File: src/rtl/rename_pkg.sv
// rtl/rename_pkg.sv - shared widths and FSM state type for the rename rollback controller
package rename_pkg;
  localparam int ROB_DEPTH = 16;
  localparam int ROB_IDX_W = 4;
  localparam int AREG_W    = 6;
  localparam int PREG_W    = 7;

  typedef logic [ROB_IDX_W-1:0] rob_idx_t;
  typedef logic [AREG_W-1:0]    areg_t;
  typedef logic [PREG_W-1:0]    preg_t;

  typedef enum logic [1:0] {IDLE, WALK, DRAIN, DONE} rbk_state_t;
endpackage

File: src/rtl/rename_rollback_ctrl_if.sv
// rtl/rename_rollback_ctrl_if.sv - flush, ROB read and rollback signals between controller and neighbours
interface rename_rollback_ctrl_if;
  import rename_pkg::*;

  logic     flush_req;
  rob_idx_t flush_rob_idx;
  rob_idx_t rob_tail;
  logic     flush_ready;
  rob_idx_t rob_rd_idx_0, rob_rd_idx_1;
  areg_t    rob_A_rd_0, rob_A_rd_1;
  preg_t    rob_P_rd_old_0, rob_P_rd_old_1;
  preg_t    rob_P_rd_new_0, rob_P_rd_new_1;
  logic     rollback_en_0, rollback_en_1;
  areg_t    rollback_A_rd_0, rollback_A_rd_1;
  preg_t    rollback_P_rd_old_0, rollback_P_rd_old_1;
  preg_t    rollback_P_rd_new_0, rollback_P_rd_new_1;
  logic     rename_stall;
  logic     rob_tail_we;
  rob_idx_t new_rob_tail;

  modport master (
    input  flush_req, flush_rob_idx, rob_tail,
    input  rob_A_rd_0, rob_A_rd_1, rob_P_rd_old_0, rob_P_rd_old_1,
    input  rob_P_rd_new_0, rob_P_rd_new_1,
    output flush_ready, rob_rd_idx_0, rob_rd_idx_1,
    output rollback_en_0, rollback_en_1, rollback_A_rd_0, rollback_A_rd_1,
    output rollback_P_rd_old_0, rollback_P_rd_old_1,
    output rollback_P_rd_new_0, rollback_P_rd_new_1,
    output rename_stall, rob_tail_we, new_rob_tail
  );

  modport slave (
    output flush_req, flush_rob_idx, rob_tail,
    output rob_A_rd_0, rob_A_rd_1, rob_P_rd_old_0, rob_P_rd_old_1,
    output rob_P_rd_new_0, rob_P_rd_new_1,
    input  flush_ready, rob_rd_idx_0, rob_rd_idx_1,
    input  rollback_en_0, rollback_en_1, rollback_A_rd_0, rollback_A_rd_1,
    input  rollback_P_rd_old_0, rollback_P_rd_old_1,
    input  rollback_P_rd_new_0, rollback_P_rd_new_1,
    input  rename_stall, rob_tail_we, new_rob_tail
  );
endinterface

File: src/rtl/rename_rollback_ctrl.sv
// rtl/rename_rollback_ctrl.sv - walks squashed ROB entries youngest-first, two per cycle,
// driving rename rollback slots and finally reloading the ROB tail.
module rename_rollback_ctrl
  import rename_pkg::*;
(
  input logic                   clk,
  input logic                   rst,
  rename_rollback_ctrl_if.master bus
);

  rbk_state_t state_q, state_d;
  rob_idx_t   ptr_q, ptr_d;
  rob_idx_t   rem_q, rem_d;
  rob_idx_t   new_tail_q, new_tail_d;
  logic       en0_q, en0_d, en1_q, en1_d;
  areg_t      a0_q, a0_d, a1_q, a1_d;
  preg_t      old0_q, old0_d, old1_q, old1_d;
  preg_t      new0_q, new0_d, new1_q, new1_d;
  logic       tail_we_q, tail_we_d;

  rob_idx_t   cnt;
  rob_idx_t   n;

  always_comb begin
    state_d    = state_q;
    ptr_d      = ptr_q;
    rem_d      = rem_q;
    new_tail_d = new_tail_q;
    en0_d      = 1'b0;
    en1_d      = 1'b0;
    a0_d       = a0_q;
    a1_d       = a1_q;
    old0_d     = old0_q;
    old1_d     = old1_q;
    new0_d     = new0_q;
    new1_d     = new1_q;
    tail_we_d  = 1'b0;
    cnt        = bus.rob_tail - bus.flush_rob_idx - ROB_IDX_W'(1);
    n          = (rem_q >= ROB_IDX_W'(2)) ? ROB_IDX_W'(2) : ROB_IDX_W'(1);

    unique case (state_q)
      IDLE: begin
        if (bus.flush_req) begin
          new_tail_d = bus.flush_rob_idx + ROB_IDX_W'(1);
          if (cnt == '0) begin
            state_d   = DONE;
            tail_we_d = 1'b1;
          end else begin
            ptr_d   = bus.rob_tail - ROB_IDX_W'(1);
            rem_d   = cnt;
            state_d = WALK;
          end
        end
      end
      WALK: begin
        // slot 0 carries the younger entry; rename lets slot 1 win RAT conflicts
        en0_d  = 1'b1;
        en1_d  = (n == ROB_IDX_W'(2));
        a0_d   = bus.rob_A_rd_0;
        a1_d   = bus.rob_A_rd_1;
        old0_d = bus.rob_P_rd_old_0;
        old1_d = bus.rob_P_rd_old_1;
        new0_d = bus.rob_P_rd_new_0;
        new1_d = bus.rob_P_rd_new_1;
        ptr_d  = ptr_q - n;
        rem_d  = rem_q - n;
        if (rem_q == n) state_d = DRAIN;
      end
      DRAIN: begin
        state_d   = DONE;
        tail_we_d = 1'b1;
      end
      DONE: state_d = IDLE;
      default: state_d = IDLE;
    endcase
  end

  always_ff @(posedge clk or negedge rst) begin
    if (!rst) begin
      state_q    <= IDLE;
      ptr_q      <= '0;
      rem_q      <= '0;
      new_tail_q <= '0;
      en0_q      <= 1'b0;
      en1_q      <= 1'b0;
      a0_q       <= '0;
      a1_q       <= '0;
      old0_q     <= '0;
      old1_q     <= '0;
      new0_q     <= '0;
      new1_q     <= '0;
      tail_we_q  <= 1'b0;
    end else begin
      state_q    <= state_d;
      ptr_q      <= ptr_d;
      rem_q      <= rem_d;
      new_tail_q <= new_tail_d;
      en0_q      <= en0_d;
      en1_q      <= en1_d;
      a0_q       <= a0_d;
      a1_q       <= a1_d;
      old0_q     <= old0_d;
      old1_q     <= old1_d;
      new0_q     <= new0_d;
      new1_q     <= new1_d;
      tail_we_q  <= tail_we_d;
    end
  end

  assign bus.flush_ready         = (state_q == IDLE);
  assign bus.rename_stall        = (state_q != IDLE) | bus.flush_req;
  assign bus.rob_rd_idx_0        = ptr_q;
  assign bus.rob_rd_idx_1        = ptr_q - ROB_IDX_W'(1);
  assign bus.rollback_en_0       = en0_q;
  assign bus.rollback_en_1       = en1_q;
  assign bus.rollback_A_rd_0     = a0_q;
  assign bus.rollback_A_rd_1     = a1_q;
  assign bus.rollback_P_rd_old_0 = old0_q;
  assign bus.rollback_P_rd_old_1 = old1_q;
  assign bus.rollback_P_rd_new_0 = new0_q;
  assign bus.rollback_P_rd_new_1 = new1_q;
  assign bus.rob_tail_we         = tail_we_q;
  assign bus.new_rob_tail        = new_tail_q;

endmodule

File: src/flat_wrapper.sv
// flat-port wrapper written by rule: the top's interface ports become plain ports
module rename_rollback_ctrl_flat import rename_pkg::*;
  (clk, rst, bus_flush_req, bus_flush_rob_idx, bus_rob_tail, bus_rob_A_rd_0, bus_rob_A_rd_1, bus_rob_P_rd_old_0, bus_rob_P_rd_old_1, bus_rob_P_rd_new_0, bus_rob_P_rd_new_1, bus_flush_ready, bus_rob_rd_idx_0, bus_rob_rd_idx_1, bus_rollback_en_0, bus_rollback_en_1, bus_rollback_A_rd_0, bus_rollback_A_rd_1, bus_rollback_P_rd_old_0, bus_rollback_P_rd_old_1, bus_rollback_P_rd_new_0, bus_rollback_P_rd_new_1, bus_rename_stall, bus_rob_tail_we, bus_new_rob_tail);
  rename_rollback_ctrl_if bus_i ();
  input logic clk;
  input logic rst;
  input wire logic [$bits(bus_i.flush_req)-1:0] bus_flush_req;
  input wire logic [$bits(bus_i.flush_rob_idx)-1:0] bus_flush_rob_idx;
  input wire logic [$bits(bus_i.rob_tail)-1:0] bus_rob_tail;
  input wire logic [$bits(bus_i.rob_A_rd_0)-1:0] bus_rob_A_rd_0;
  input wire logic [$bits(bus_i.rob_A_rd_1)-1:0] bus_rob_A_rd_1;
  input wire logic [$bits(bus_i.rob_P_rd_old_0)-1:0] bus_rob_P_rd_old_0;
  input wire logic [$bits(bus_i.rob_P_rd_old_1)-1:0] bus_rob_P_rd_old_1;
  input wire logic [$bits(bus_i.rob_P_rd_new_0)-1:0] bus_rob_P_rd_new_0;
  input wire logic [$bits(bus_i.rob_P_rd_new_1)-1:0] bus_rob_P_rd_new_1;
  output wire logic [$bits(bus_i.flush_ready)-1:0] bus_flush_ready;
  output wire logic [$bits(bus_i.rob_rd_idx_0)-1:0] bus_rob_rd_idx_0;
  output wire logic [$bits(bus_i.rob_rd_idx_1)-1:0] bus_rob_rd_idx_1;
  output wire logic [$bits(bus_i.rollback_en_0)-1:0] bus_rollback_en_0;
  output wire logic [$bits(bus_i.rollback_en_1)-1:0] bus_rollback_en_1;
  output wire logic [$bits(bus_i.rollback_A_rd_0)-1:0] bus_rollback_A_rd_0;
  output wire logic [$bits(bus_i.rollback_A_rd_1)-1:0] bus_rollback_A_rd_1;
  output wire logic [$bits(bus_i.rollback_P_rd_old_0)-1:0] bus_rollback_P_rd_old_0;
  output wire logic [$bits(bus_i.rollback_P_rd_old_1)-1:0] bus_rollback_P_rd_old_1;
  output wire logic [$bits(bus_i.rollback_P_rd_new_0)-1:0] bus_rollback_P_rd_new_0;
  output wire logic [$bits(bus_i.rollback_P_rd_new_1)-1:0] bus_rollback_P_rd_new_1;
  output wire logic [$bits(bus_i.rename_stall)-1:0] bus_rename_stall;
  output wire logic [$bits(bus_i.rob_tail_we)-1:0] bus_rob_tail_we;
  output wire logic [$bits(bus_i.new_rob_tail)-1:0] bus_new_rob_tail;
  assign bus_i.flush_req = bus_flush_req;
  assign bus_i.flush_rob_idx = bus_flush_rob_idx;
  assign bus_i.rob_tail = bus_rob_tail;
  assign bus_i.rob_A_rd_0 = bus_rob_A_rd_0;
  assign bus_i.rob_A_rd_1 = bus_rob_A_rd_1;
  assign bus_i.rob_P_rd_old_0 = bus_rob_P_rd_old_0;
  assign bus_i.rob_P_rd_old_1 = bus_rob_P_rd_old_1;
  assign bus_i.rob_P_rd_new_0 = bus_rob_P_rd_new_0;
  assign bus_i.rob_P_rd_new_1 = bus_rob_P_rd_new_1;
  assign bus_flush_ready = bus_i.flush_ready;
  assign bus_rob_rd_idx_0 = bus_i.rob_rd_idx_0;
  assign bus_rob_rd_idx_1 = bus_i.rob_rd_idx_1;
  assign bus_rollback_en_0 = bus_i.rollback_en_0;
  assign bus_rollback_en_1 = bus_i.rollback_en_1;
  assign bus_rollback_A_rd_0 = bus_i.rollback_A_rd_0;
  assign bus_rollback_A_rd_1 = bus_i.rollback_A_rd_1;
  assign bus_rollback_P_rd_old_0 = bus_i.rollback_P_rd_old_0;
  assign bus_rollback_P_rd_old_1 = bus_i.rollback_P_rd_old_1;
  assign bus_rollback_P_rd_new_0 = bus_i.rollback_P_rd_new_0;
  assign bus_rollback_P_rd_new_1 = bus_i.rollback_P_rd_new_1;
  assign bus_rename_stall = bus_i.rename_stall;
  assign bus_rob_tail_we = bus_i.rob_tail_we;
  assign bus_new_rob_tail = bus_i.new_rob_tail;
  rename_rollback_ctrl u_core (.clk(clk), .rst(rst), .bus(bus_i));
endmodule
File: config.mk
export PLATFORM = asap7
export DESIGN_NAME = rename_rollback_ctrl_flat
export DESIGN_NICKNAME = d
export VERILOG_FILES = /design/src/rtl/rename_pkg.sv /design/src/rtl/rename_rollback_ctrl_if.sv /design/src/rtl/rename_rollback_ctrl.sv /design/src/flat_wrapper.sv
export SDC_FILE = /design/constraint.sdc
export NUM_CORES = 1
export LEC_CHECK = 0
export CORE_MARGIN = 1
export CORE_UTILIZATION = 50
export CORNER = TC
export DETAILED_ROUTE_END_ITERATION = 8
export DONT_BUFFER_PORTS = 1
export GPL_TIMING_DRIVEN = 1
export PLACE_DENSITY = 0.67
export SLEW_MARGIN = 20
export SYNTH_ARGS = -nofsm -noshare
export SYNTH_HDL_FRONTEND = slang
export SYNTH_SLANG_ARGS = --single-unit
File: constraint.sdc
# times in ps, capacitances in fF
create_clock -name clk -period 656 [get_ports clk]
set_input_delay 32.8 -clock clk [delete_from_list [all_inputs] [get_ports clk]]
set_output_delay 32.8 -clock clk [all_outputs]
set_load 1 [all_outputs]
# Yosys cells after proc, flatten, opt, wreduce, memory -nomap -nowiden
# Cells that the tools add are included.
# Widths: inputs -> output; s select.
[word_totals] ff_bits=57 latchBits=0 mem_bits_rw=0 rom_bits=0 input_bits=51 out_inout_bits=57 wordCells=53 n_memories=0
[op_classes] add_sub_neg=7 multipliers=0 n_div=0 order_cmp=1 n_eq_ne=8 n_shift=0 n_mux=16 bitwise_logic=1 reduce_logical=7
[ops] op="$mux 4" count=4
[ops] op="$pmux 4 s2" count=2
[ops] op="$sub 4x1->4 const B" count=3
[ops] op="$sub 4x4->4" count=3
[ops] op="$mux 2" count=4
[ops] op="$pmux 2 s4" count=1
[ops] op="$add 4x1->4 const B" count=1
[ops] op="$eq 2x2->1 const B" count=2
[ops] op="$eq 4x2->1 const B" count=1
[ops] op="$eq 4x4->1" count=1
[ops] op="$ge 4x2->1 const B" count=1
[ops] op="$logic_not 4->1" count=1
[ops] op="$mux 1" count=4
[ops] op="$ne 2x2->1 const B" count=2
[ops] op="$reduce_and 2->1" count=2
[ops] op="$reduce_bool 2->1" count=2
[ops] op="$reduce_and 3->1" count=1
[ops] op="$eq 2x1->1 const B" count=1
[ops] op="$logic_not 2->1" count=1
[ops] op="$ne 2x1->1 const B" count=1
[ops] op="$pmux 1 s2" count=1
[ops] op="$or 1x1->1" count=1

# Logic depth before layout (Yosys ltp)
# Gate-level depths: netlist of run 1.
[logic_depth] word_depth=6 depth_mapped=9 ltp_nobuf=9

# Least setup slack after synthesis of run 1
# OpenSTA, ideal clock, no wires.
[synth_timing] path_kind="input to register" from="input bus_flush_rob_idx[0]" to="register u_core.ptr_q[1], in the netlist u_core.bus.rob_rd_idx_0[1]" setup_time_ps=20.5 arrival_ps=274.6 t_required_ps=635.5 path_slack_ps=360.9 stages=9 n_path_buf=0 path_cell_list="INVx1 -> AND2x2 -> FAx1 -> XNOR2x1 -> XNOR2x1 -> NOR3x1 -> AND3x2 -> AO21x2 -> AO221x2"
[synth_between] elab_chain_len=5
[synth_lines] item="start, declared" line="flat_wrapper.sv:8" rtl="input wire logic [$bits(bus_i.flush_rob_idx)-1:0] bus_flush_rob_idx;"
[synth_lines] item="$sub 4x4->4" line="rename_rollback_ctrl.sv:38" rtl="cnt = bus.rob_tail - bus.flush_rob_idx - ROB_IDX_W'(1);"
[synth_lines] item="$sub 4x1->4" line="rename_rollback_ctrl.sv:38"
[synth_lines] item="$logic_not 4->1" line="rename_rollback_ctrl.sv:45" rtl="if (cnt == '0) begin"
[synth_lines] item="$ne 2x2->1 (no line)"
[synth_lines] item="$reduce_and 3->1 (no line)"
[synth_lines] item="end signal, assigned" line="rename_rollback_ctrl.sv:95" rtl="ptr_q <= ptr_d;"
[synth_lines] item="end, declared" line="rename_rollback_ctrl.sv:12" rtl="rob_idx_t ptr_q, ptr_d;"
# Every way passes these cells.
# A chain may end at the register's enable or synchronous reset.

# Final worst setup path of run 1
[layout_timing] from="register u_core.state_q[0]" to="register u_core.ptr_q[3], in the netlist u_core.bus.rob_rd_idx_0[3]"
[layout_between] elab_chain_len=3 word_cells_on_any_way=7 cone_classes="eq/ne (3); mux (1); reduce/logical (3)"
[layout_lines] item="start, declared" line="rename_rollback_ctrl.sv:11" rtl="rbk_state_t state_q, state_d;"
[layout_lines] item="start signal, assigned" line="rename_rollback_ctrl.sv:94" rtl="state_q <= state_d;"
[layout_lines] item="$logic_not 2->1 / $eq 2x1->1 (equally long branches)" line="rename_rollback_ctrl.sv:41" rtl="unique case (state_q)"
[layout_lines] item="$ne 2x2->1 (no line) / $reduce_bool 2->1 (equally long branches)"
[layout_lines] item="$reduce_and 3->1 (no line)"
# Several ways; a longest one is shown, not always the timed one.

==> impl_results.md, run 1 <==
- Status: completed
- Worst r2r src: u_core.state_q[0]$_DFFE_PN0P_
- M3 Usage GRT: 16.4%
- Setup TNS: 0 ps
- Worst Tran Pin Value: 128 ps
- DRT iter0 DRCs: 69
- Final period util: 56.3%
- GRT Residual Overflow: 0
- CTS clk-pin slew, worst paths: 30 ps
- LEAKAGE: 0.0366 uW
- Root cell of the clock tree: BUFx2
- Slowest CP cell: DFFASRHQNx1
- RSZ-0062 raised after global routing: no
- Layout net count: 519
- Cell variety after synth: 40
- Max Cap Viol: 0
- Drt drc: 0
- Largest net degree at the start of global routing: 58
- Setup Fix Bufs, Post-CTS: 0
- CP startpoint: u_core.state_q[0]$_DFFE_PN0P_
- Synth cell count leaders: INVx1, DFFASRHQNx1, AO21x1
- #FFs+latches synth: 57
- R2R cell count: 7
- Max IR drop VDD: 0.00320 V
- # hold bufs at CTS: 75
- CP startpoint kind: flip-flop
- Ys flop type: DFFASRHQNx1
- Tmin final: 369 ps
- Starting density of the core: 52.3%
- Xor-xnor portion of the synthesized cell area: 5.01%
- Setup WS pre-CTS: 290 ps
- Final setup viols: 0
- Dpl hpwl: 644 um
- Worst-path fanout max: 51
- GPL Wtd Cong: 0.530
- Final Cell Area: 57.1 sq um
- Hold depth: 3
- ANT nets after route: 0
- Top cell by count, worst path: OA21x2
- Final Non-Filler Cells: 540
- Std-Cell Rows: 34
- Die area: 133 sq um
- Vias in the first global route: 3,102
- DR vias/cell: 6.37
- CTS resizes: 0
- Min-Delay Path Class: input pin to flip-flop
- Gr usage total: 8.90%
- RR Endpoint: u_core.bus.rob_rd_idx_0[3]$_DFFE_PN0P_
- # diodes: 0
- Post-DP Area: 48.4 sq um
- First-pass GRT wire length: 1520 um
- WP data arrival: 410 ps
- Vias: 3,440
- Placed Instances: 432
- CTS tree: built
- Area of the mapped netlist: 45.4 sq um
- CTS Buf Count: 9
- H-tree levels: 3
- Dominant cell type by area after synthesis: DFFASRHQNx1
- Post-synthesis sequential area ratio: 47.6%
- CP Capture Point: u_core.bus.rob_rd_idx_0[3]$_DFFE_PN0P_
- Largest family of logic cells by synthesized area: compound AO/OA/AOI/OAI gates
- Crit path kind: flip-flop to flip-flop
- Router iterations before antenna repair: 3
- Adder-Cell Fraction of Synth Area: 0.450%
- Layout Utilization: 65.8%
- Synth-to-Final Area Change: 25.7%
- Critical Path End Type: flip-flop
- Max incr delay on CP: 94 ps
- Syn Inst Count: 326
- Top-count cell post-synth: INVx1
- Busiest layer in global routing: M2
- GRT M2 Usage: 19.7%
- Fmax: 2.71 GHz
- Clk Latency, worst-skew pair: 62 ps
- Synthesis Warnings: 1
- R2r setup slk: 287 ps
- Core footprint: 86.8 sq um
- Setup WS post-layout: 287 ps
- M4 Track Usage GR: 4.69%
- Pwr/cell area: 10,000 nW/um^2
- Synth top area share: 47.6%
- CTS max path bufs: 2
- Die width: 11.5 um
- Fraction of registers with async set/reset: 100%
- CP required: 697 ps
- WL/cell: 1.84 um
- Slew HR: 60.0%
- Post-Route Skew: 6.18 ps
- Top post-synthesis cells by area: DFFASRHQNx1, AO21x1, AND3x1, INVx1, OA21x2
- Syn avg cell area: 0.139 sq um
- Simple-gate portion of the synthesized area: 17.3%
- CP Cell Sequence: INVx3, NAND2x2, BUFx3, AND2x2, OA21x2, OA21x2, AOI221x1
- Share of cells above drive strength 1: 34.7%
- Fin. max-slew vios: 0
- Count of final hold-check violations: 0
- Buffers on Ports: 0
- Total routed wirelength: 994 um
- Ports: 108
- Height of the die: 11.5 um
- Compound-gate portion of the synthesized area: 19.6%
- Clock Sinks: 57
## cells in the final DEF, fill, tap and decap left out, types with 7 or more instances in the layout
master / instances
BUFx2: 100
INVx1: 62
DFFASRHQNx1: 57
TIEHIx1: 57
AO21x1: 49
AND3x1: 45
OA21x2: 16
XNOR2x2: 7
AND2x2: 7
NAND2x1: 7
OR3x1: 7
## state kept, by name (all words and copies together) (netlist names)
register and count:
u_core.bus.rollback_A_rd_0 6, u_core.bus.rollback_P_rd_old_1 7, u_core.bus.rob_rd_idx_0 4, u_core.bus.rollback_A_rd_1 6, u_core.bus.rollback_P_rd_new_0 7, u_core.bus.rollback_en_1 1
u_core.rem_q 4, u_core.state_q 2, u_core.bus.rollback_P_rd_new_1 7, u_core.bus.rollback_P_rd_old_0 7, u_core.bus.rollback_en_0 1, u_core.bus.rob_tail_we 1
u_core.bus.new_rob_tail 4
## metal layers
layer / routed length [um] / share of wire [%]
M7: 0 / 0
M5: 54 / 5.4
M6: 0 / 0
M3: 451 / 45
M4: 130 / 13
M2: 357 / 36
## critical path: cells and delay by family, from the launching register on
family | cells | cell delay (ps)
buffers and inverters | 2 | 121
DFF | 1 | 94
AOI/OAI and AO/OA | 3 | 63
and+or+nand+nor | 2 | 61
## metrics by stage
stage	hold slack (ps)	total power, uW
3_5_place_dp	12.5	474
4_1_cts	0.0479	570
6_report	4.78	572
5_1_grt	1.61	595
2_1_floorplan	11.6	459
3_3_place_gp	12.7	471
## worst min path at each step
| stage | startpoint | end |
|---|---|---|
| 2_1_floorplan | rst | u_core.bus.new_rob_tail[0]$_DFFE_PN0P_ |
| 3_3_place_gp | rst | u_core.bus.new_rob_tail[1]$_DFFE_PN0P_ |
| 3_5_place_dp | rst | u_core.bus.new_rob_tail[1]$_DFFE_PN0P_ |
| 4_1_cts | bus_rob_P_rd_old_0[4] | u_core.bus.rollback_P_rd_old_0[4]$_DFFE_PN0P_ |
| 5_1_grt | bus_flush_rob_idx[0] | u_core.bus.new_rob_tail[0]$_DFFE_PN0P_ |
| 6_report | bus_flush_req | u_core.bus.new_rob_tail[2]$_DFFE_PN0P_ |
## power breakdown
part / switching [uW] / leakage (uW) / internal (uW)
clock: 38.9 / 0.00182 / 35.1
combinational: 150 / 0.0249 / 139
sequential: 32.4 / 0.00986 / 176
## cell families after synthesis
group,Yosys count
other,1
buffers and inverters,85
xor gates and xnor gates,14
AOI/OAI and AO/OA,84
adders and majority gates,1
and+or+nand+nor,84
DFF,57
## final cells by class
class / count / area [sq um]
repair buffers: 94 / 7.32
clock buffers: 13 / 1.31
flip-flops and latches: 57 / 21.6
multi-input cells: 183 / 19.2
well taps: 68 / 1.98
clock inverters: 3 / 0.248
inverters: 65 / 2.90
fillers: 466 / 29.7
tie cells: 57 / 2.49
(Power assumes the default switching activity.)
==> inputs of run 2 (changes only) <==
Settings changed: ABC_AREA set to 1, PLACE_DENSITY 0.67 to 0.69.
Clock period 656 ps to 310 ps, I/O delays scaled along.
==> impl_results.md, run 2 <==
- Status: completed
- Slew HR: 65.4%
- Fin. max-slew vios: 0
- Vias in the first global route: 3,304
- Core footprint: 86.3 sq um
- Ys flop type: DFFASRHQNx1
- Syn Inst Count: 329
- Total routed wirelength: 1010 um
- Max IR drop VDD: 0.00670 V
- WP data arrival: 323 ps
- CP startpoint kind: flip-flop
- CTS resizes: 0
- Buffers on Ports: 0
- Fmax: 3.59 GHz
- Worst r2r src: u_core.state_q[1]$_DFFE_PN0P_
- Commonest non-fill, non-tap cell in the layout: BUFx2
- Critical Path End Type: flip-flop
- Drt drc: 0
- Synth-to-Final Area Change: 40.5%
- GPL Wtd Cong: 0.515
- Top-count cell post-synth: INVx1
- Dominant cell type by area after synthesis: DFFASRHQNx1
- Gr usage total: 8.47%
- R2r setup slk: 32 ps
- Setup Fix Bufs, Post-CTS: 0
- Area of the mapped netlist: 44.8 sq um
- Family with the most delay on the worst path: buffers and inverters
- LEAKAGE: 0.0399 uW
- Ports: 108
- # hold bufs at CTS: 102
- Most frequent cells in the layout: BUFx2, INVx1, DFFASRHQNx1, TIEHIx1, NOR2x1
- Pwr/cell area: 21,200 nW/um^2
- Height of the die: 11.5 um
- Std-Cell Rows: 34
- # diodes: 0
- Max Cap Viol: 0
- CTS tree: built
- Post-Route Skew: 6.69 ps
- Final setup viols: 0
- Router iterations before antenna repair: 3
- CTS Buf Count: 9
- H-tree levels: 3
- DRT iter0 DRCs: 84
- R2R cell count: 7
- CP Cell Sequence: INVx1, NOR2x2, BUFx6f, AND3x1, AOI21x1, BUFx2, NAND2x1
- Setup TNS: 0 ps
- Count of final hold-check violations: 0
- Synthesis Warnings: 1
- Max incr delay on CP: 67 ps
- Crit path kind: flip-flop to flip-flop
- #FFs+latches synth: 57
- Synth top area share: 48.2%
- First-pass GRT wire length: 1460 um
- Min-Delay Path Class: input pin to flip-flop
- Worst Tran Pin Value: 111 ps
- Root cell of the clock tree: BUFx2
- CTS clk-pin slew, worst paths: 32 ps
- Share of cells above drive strength 1: 39.7%
- CP Buf/Inv Count: 3
- Tmin final: 278 ps
- CTS max path bufs: 2
- DR vias/cell: 5.76
- GRT Residual Overflow: 0
- Synth cell count leaders: INVx1, DFFASRHQNx1, NOR2x1
- Top post-synthesis cells by area: DFFASRHQNx1, NOR2x1, AO21x1, INVx1, NAND2x1
- Largest net degree at the start of global routing: 58
- Syn avg cell area: 0.136 sq um
- ANT nets after route: 0
- Clock Sinks: 57
- Clk Latency, worst-skew pair: 62 ps
- Layout net count: 610
- Starting density of the core: 51.9%
- WHS: 2.75 ps
- Vias: 3,626
- CP required: 355 ps
- Worst-path fanout max: 50
- Dpl hpwl: 575 um
- Hold depth: 5
- Die area: 131 sq um
- RSZ-0062 raised after global routing: no
- Hold path endpoint: u_core.rem_q[1]$_DFFE_PN0P_
- Fraction of registers with async set/reset: 100%
- Layout filler cell count: 409
- Cell variety after synth: 24
- Slowest CP cell: DFFASRHQNx1
- WL/cell: 1.60 um
- Die width: 11.5 um
- Post-synthesis sequential area ratio: 48.2%
- RR Endpoint: u_core.bus.rob_rd_idx_0[0]$_DFFE_PN0P_
- Min-delay src: bus_flush_rob_idx[1]
- Final period util: 89.8%
run 2: changes by cell type in the layout (fill, tap and decap cells not counted), moves of 5 or more:
cell     change
OAI21x1      +9
NAND2x1     +19
OA21x2      -11
AND3x1      -40
OR3x1        -6
NOR2x1      +45
AOI21x1      +5
BUFx2       +79
INVx1        +5
XOR2x2       +5
run 2: logic make-up after synthesis:
group,after synthesis,synth area share [%]
AO/OA/AOI/OAI,79,17.7
flip-flops,57,48.2
other,1,0.0976
XOR/XNOR,16,5.79
adder cells (fa/ha/maj),1,0.456
buffers and inverters,82,8.88
AND/OR/NAND/NOR,93,18.9
run 2: where the power goes:
group	switching [uW]	internal (uW)	total [uW]
Clock	82.6	51.4	134
Sequential	86.9	373	460
Combinational	381	362	743
run 2: routing by layer:
metal | share of wire [%] | vias up | GRT usage (%) | routed length [um]
M1 | - | 1397 | - | -
M2 | 32 | 1891 | 17.2 | 328
M6 | 0 | 0 | 0 | 0
M7 | 0 | - | 0 | 0
M5 | 6.3 | 0 | 4.63 | 64
M3 | 51 | 262 | 16.4 | 516
M4 | 9.9 | 76 | 3.58 | 100
run 2: area by class of cell:
class	count	area (sq um)	share of cell area, %
Timing Repair Buffer	174	13.3	21.2
Sequential cell	57	21.6	34.3
Clock buffer	11	0.933	1.48
Clock inverter	4	0.335	0.533
Inverter	70	3.11	4.93
Tap cell	68	1.98	3.15
Tie cell	57	2.49	3.96
Multi-Input combinational cell	189	19.2	30.4
run 2: per-stage QoR:
| stage | util [%] | setup WS, ps | cell area [sq um] | cells | total power, uW |
|---|---|---|---|---|---|
| after floorplan | - | 46.3 | 47.3 | 385 | 995 |
| after global placement | 56.5 | 46.0 | 48.7 | 444 | 1040 |
| after detailed placement | 56.5 | 36.8 | 48.7 | 444 | 1040 |
| after CTS | 66.6 | 37.0 | 57.4 | 561 | 1310 |
| after global routing | 73.0 | 26.2 | 63.0 | 630 | 1390 |
| final | 73.0 | 31.7 | 63.0 | 630 | 1340 |
run 2: worst min-delay path, cell delays in order:
cell and delay [ps]:
INVx2 8, FAx1 29, OAI22x1 14, OAI21x1 8, NAND2x1 8
run 2: worst max-delay path by stage:
stage / start / end / slack (ps) / cells past startpoint
3_5_place_dp: bus_rob_tail[0] / u_core.bus.rob_rd_idx_0[2]$_DFFE_PN0P_ / 37 / 9
5_1_grt: u_core.state_q[1]$_DFFE_PN0P_ / u_core.bus.rob_rd_idx_0[0]$_DFFE_PN0P_ / 26 / 7
4_1_cts: u_core.state_q[1]$_DFFE_PN0P_ / u_core.bus.rob_rd_idx_0[0]$_DFFE_PN0P_ / 37 / 8
6_report: u_core.state_q[1]$_DFFE_PN0P_ / u_core.bus.rob_rd_idx_0[0]$_DFFE_PN0P_ / 32 / 7
2_1_floorplan: u_core.state_q[1]$_DFFE_PN0P_ / u_core.state_q[0]$_DFFE_PN0P_ / 46 / 6
3_3_place_gp: bus_rob_tail[0] / u_core.bus.rob_rd_idx_0[3]$_DFFE_PN0P_ / 46 / 9
==> inputs of run 3 (changes only) <==
Settings changed: MAX_ROUTING_LAYER set to M5.
==> impl_results.md, run 3 (synthesized netlist as in run 2, its figures left out) <==
- Status: completed
- LEAKAGE: 0.0396 uW
- Family with the most delay on the worst path: simple AND/OR/NAND/NOR gates
- Commonest non-fill, non-tap cell in the layout: BUFx2
- Drt drc: 0
- Slowest CP cell: DFFASRHQNx1
- Most frequent cells in the layout: BUFx2, INVx1, DFFASRHQNx1, TIEHIx1, NOR2x1
- Total routed wirelength: 949 um
- CP required: 352 ps
- CTS tree: built
- Root cell of the clock tree: BUFx2
- Die width: 11.5 um
- DRT iter0 DRCs: 93
- DR vias/cell: 5.65
- Max Cap Viol: 0
- Setup TNS: 0 ps
- Slew HR: 60.3%
- CTS Buf Count: 9
- Vias in the first global route: 3,300
- Fin. max-slew vios: 0
- RSZ-0062 raised after global routing: no
- Area of the multi-input gates: 19.2 sq um
- CP Cell Sequence: INVx1, NOR2x2, BUFx6f, NOR2x1, AOI21x1, OAI21x1, NAND2x1
- GRT Residual Overflow: 0
- Crit path kind: flip-flop to flip-flop
- Pwr/cell area: 21,600 nW/um^2
- Final period util: 89.6%
- Ports: 108
- ANT nets after route: 0
- WL/cell: 1.53 um
- First-pass GRT wire length: 1440 um
- Synth-to-Final Area Change: 39.4%
- WP data arrival: 320 ps
- CP startpoint kind: flip-flop
- Critical Path End Type: flip-flop
- CTS clk-pin slew, worst paths: 30 ps
- CP Buf/Inv Count: 2
- Vias: 3,495
- Dpl hpwl: 573 um
- Max incr delay on CP: 68 ps
- Core footprint: 86.3 sq um
- Power, Total: 1350 uW
- Tmin final: 278 ps
- Clk Latency, worst-skew pair: 61 ps
- Share of cells above drive strength 1: 38.5%
- Fmax: 3.60 GHz
- Post-Route Skew: 5.95 ps
- Starting density of the core: 51.9%
- Setup Fix Bufs, Post-CTS: 0
- Max IR drop VDD: 0.00687 V
- Router iterations before antenna repair: 4
- Count of final hold-check violations: 0
- Register area: 21.6 sq um
- Clock Sinks: 57
- Gr usage total: 10.6%
- Worst Tran Pin Value: 127 ps
- Die area: 131 sq um
- # diodes: 0
- Layout net count: 599
- Layout filler cell count: 387
- H-tree levels: 3
- GPL Wtd Cong: 0.543
- Final setup viols: 0
- Worst-path fanout max: 50
- Buffers on Ports: 0
- CTS max path bufs: 2
- Placed Instances: 444
- Min-Delay Path Class: input pin to flip-flop
- Final Non-Filler Cells: 619
- Largest net degree at the start of global routing: 58
- Std-Cell Rows: 34
- Height of the die: 11.5 um
==> run 3: metal layers <==
metal	GRT usage, %	wire, um	vias up
M1	-	-	1374
M2	16.5	317	1831
M3	16.5	487	218
M4	2.83	84	72
M5	4.38	59	0
M6	-	0	0
M7	-	0	-
==> run 3: worst reg2reg max path, stage by stage (launching register included) <==
cell	delay, ps
DFFASRHQNx1	68
INVx1	24
NOR2x2	24
BUFx6f	38
NOR2x1	51
AOI21x1	21
OAI21x1	16
NAND2x1	17
==> run 3: area by class of cell <==
cell class              instances  area share (%)
inverters                      70            4.97
flip-flops and latches         57            34.6
tie cells                      57            3.99
well taps                      68            3.17
clock inverters                 1           0.117
repair buffers                163            20.1
multi-input cells             189            30.7
clock buffers                  14            2.38
==> run 3: power breakdown <==
| part | switching [uW] | leakage (uW) | total [uW] | internal, uW |
|---|---|---|---|---|
| logic | 375 | 0.0280 | 733 | 358 |
| clock network | 77.1 | 0.00185 | 159 | 81.6 |
| registers | 85.4 | 0.00976 | 459 | 373 |
| total | 537 | 0.0396 | 1350 | 813 |
==> run 3: path summary, 6_finish.rpt <==
| kind | cells after the start | slack [ps] | to | startpoint |
|---|---|---|---|---|
| worst max register to register | 7 | 32 | u_core.bus.rob_rd_idx_0[3]$_DFFE_PN0P_ | u_core.state_q[1]$_DFFE_PN0P_ |
| max in group asynchronous | 6 | 224 | u_core.bus.rollback_P_rd_new_1[3]$_DFFE_PN0P_ | rst |
| min in group asynchronous | 5 | 12 | u_core.bus.rollback_A_rd_1[4]$_DFFE_PN0P_ | rst |
| worst min-delay path | 5 | 5 | u_core.rem_q[1]$_DFFE_PN0P_ | bus_flush_rob_idx[0] |
| worst min register to register | 2 | 74 | u_core.bus.new_rob_tail[2]$_DFFE_PN0P_ | u_core.bus.new_rob_tail[2]$_DFFE_PN0P_ |
| worst max-delay path | 7 | 32 | u_core.bus.rob_rd_idx_0[3]$_DFFE_PN0P_ | u_core.state_q[1]$_DFFE_PN0P_ |
==> run 3: stage by stage <==
step,area [sq um],hold slack [ps],utilization [%],worst slack (ps)
2_1_floorplan,47.3,-5.66,-,46.3
3_3_place_gp,48.7,-4.66,56.5,45.9
3_5_place_dp,48.7,-4.83,56.5,39.1
4_1_cts,57.7,-14.9,66.9,41.3
5_1_grt,62.5,0.792,72.4,25.1
6_report,62.5,4.60,72.4,32.2
==> run 3: what timing repair did <==
| action | CTS | global route |
|---|---|---|
| resized for setup | 0 | 0 |
| hold buffers | 101 | 57 |
| endpoints found under the hold margin | 106 | 98 |
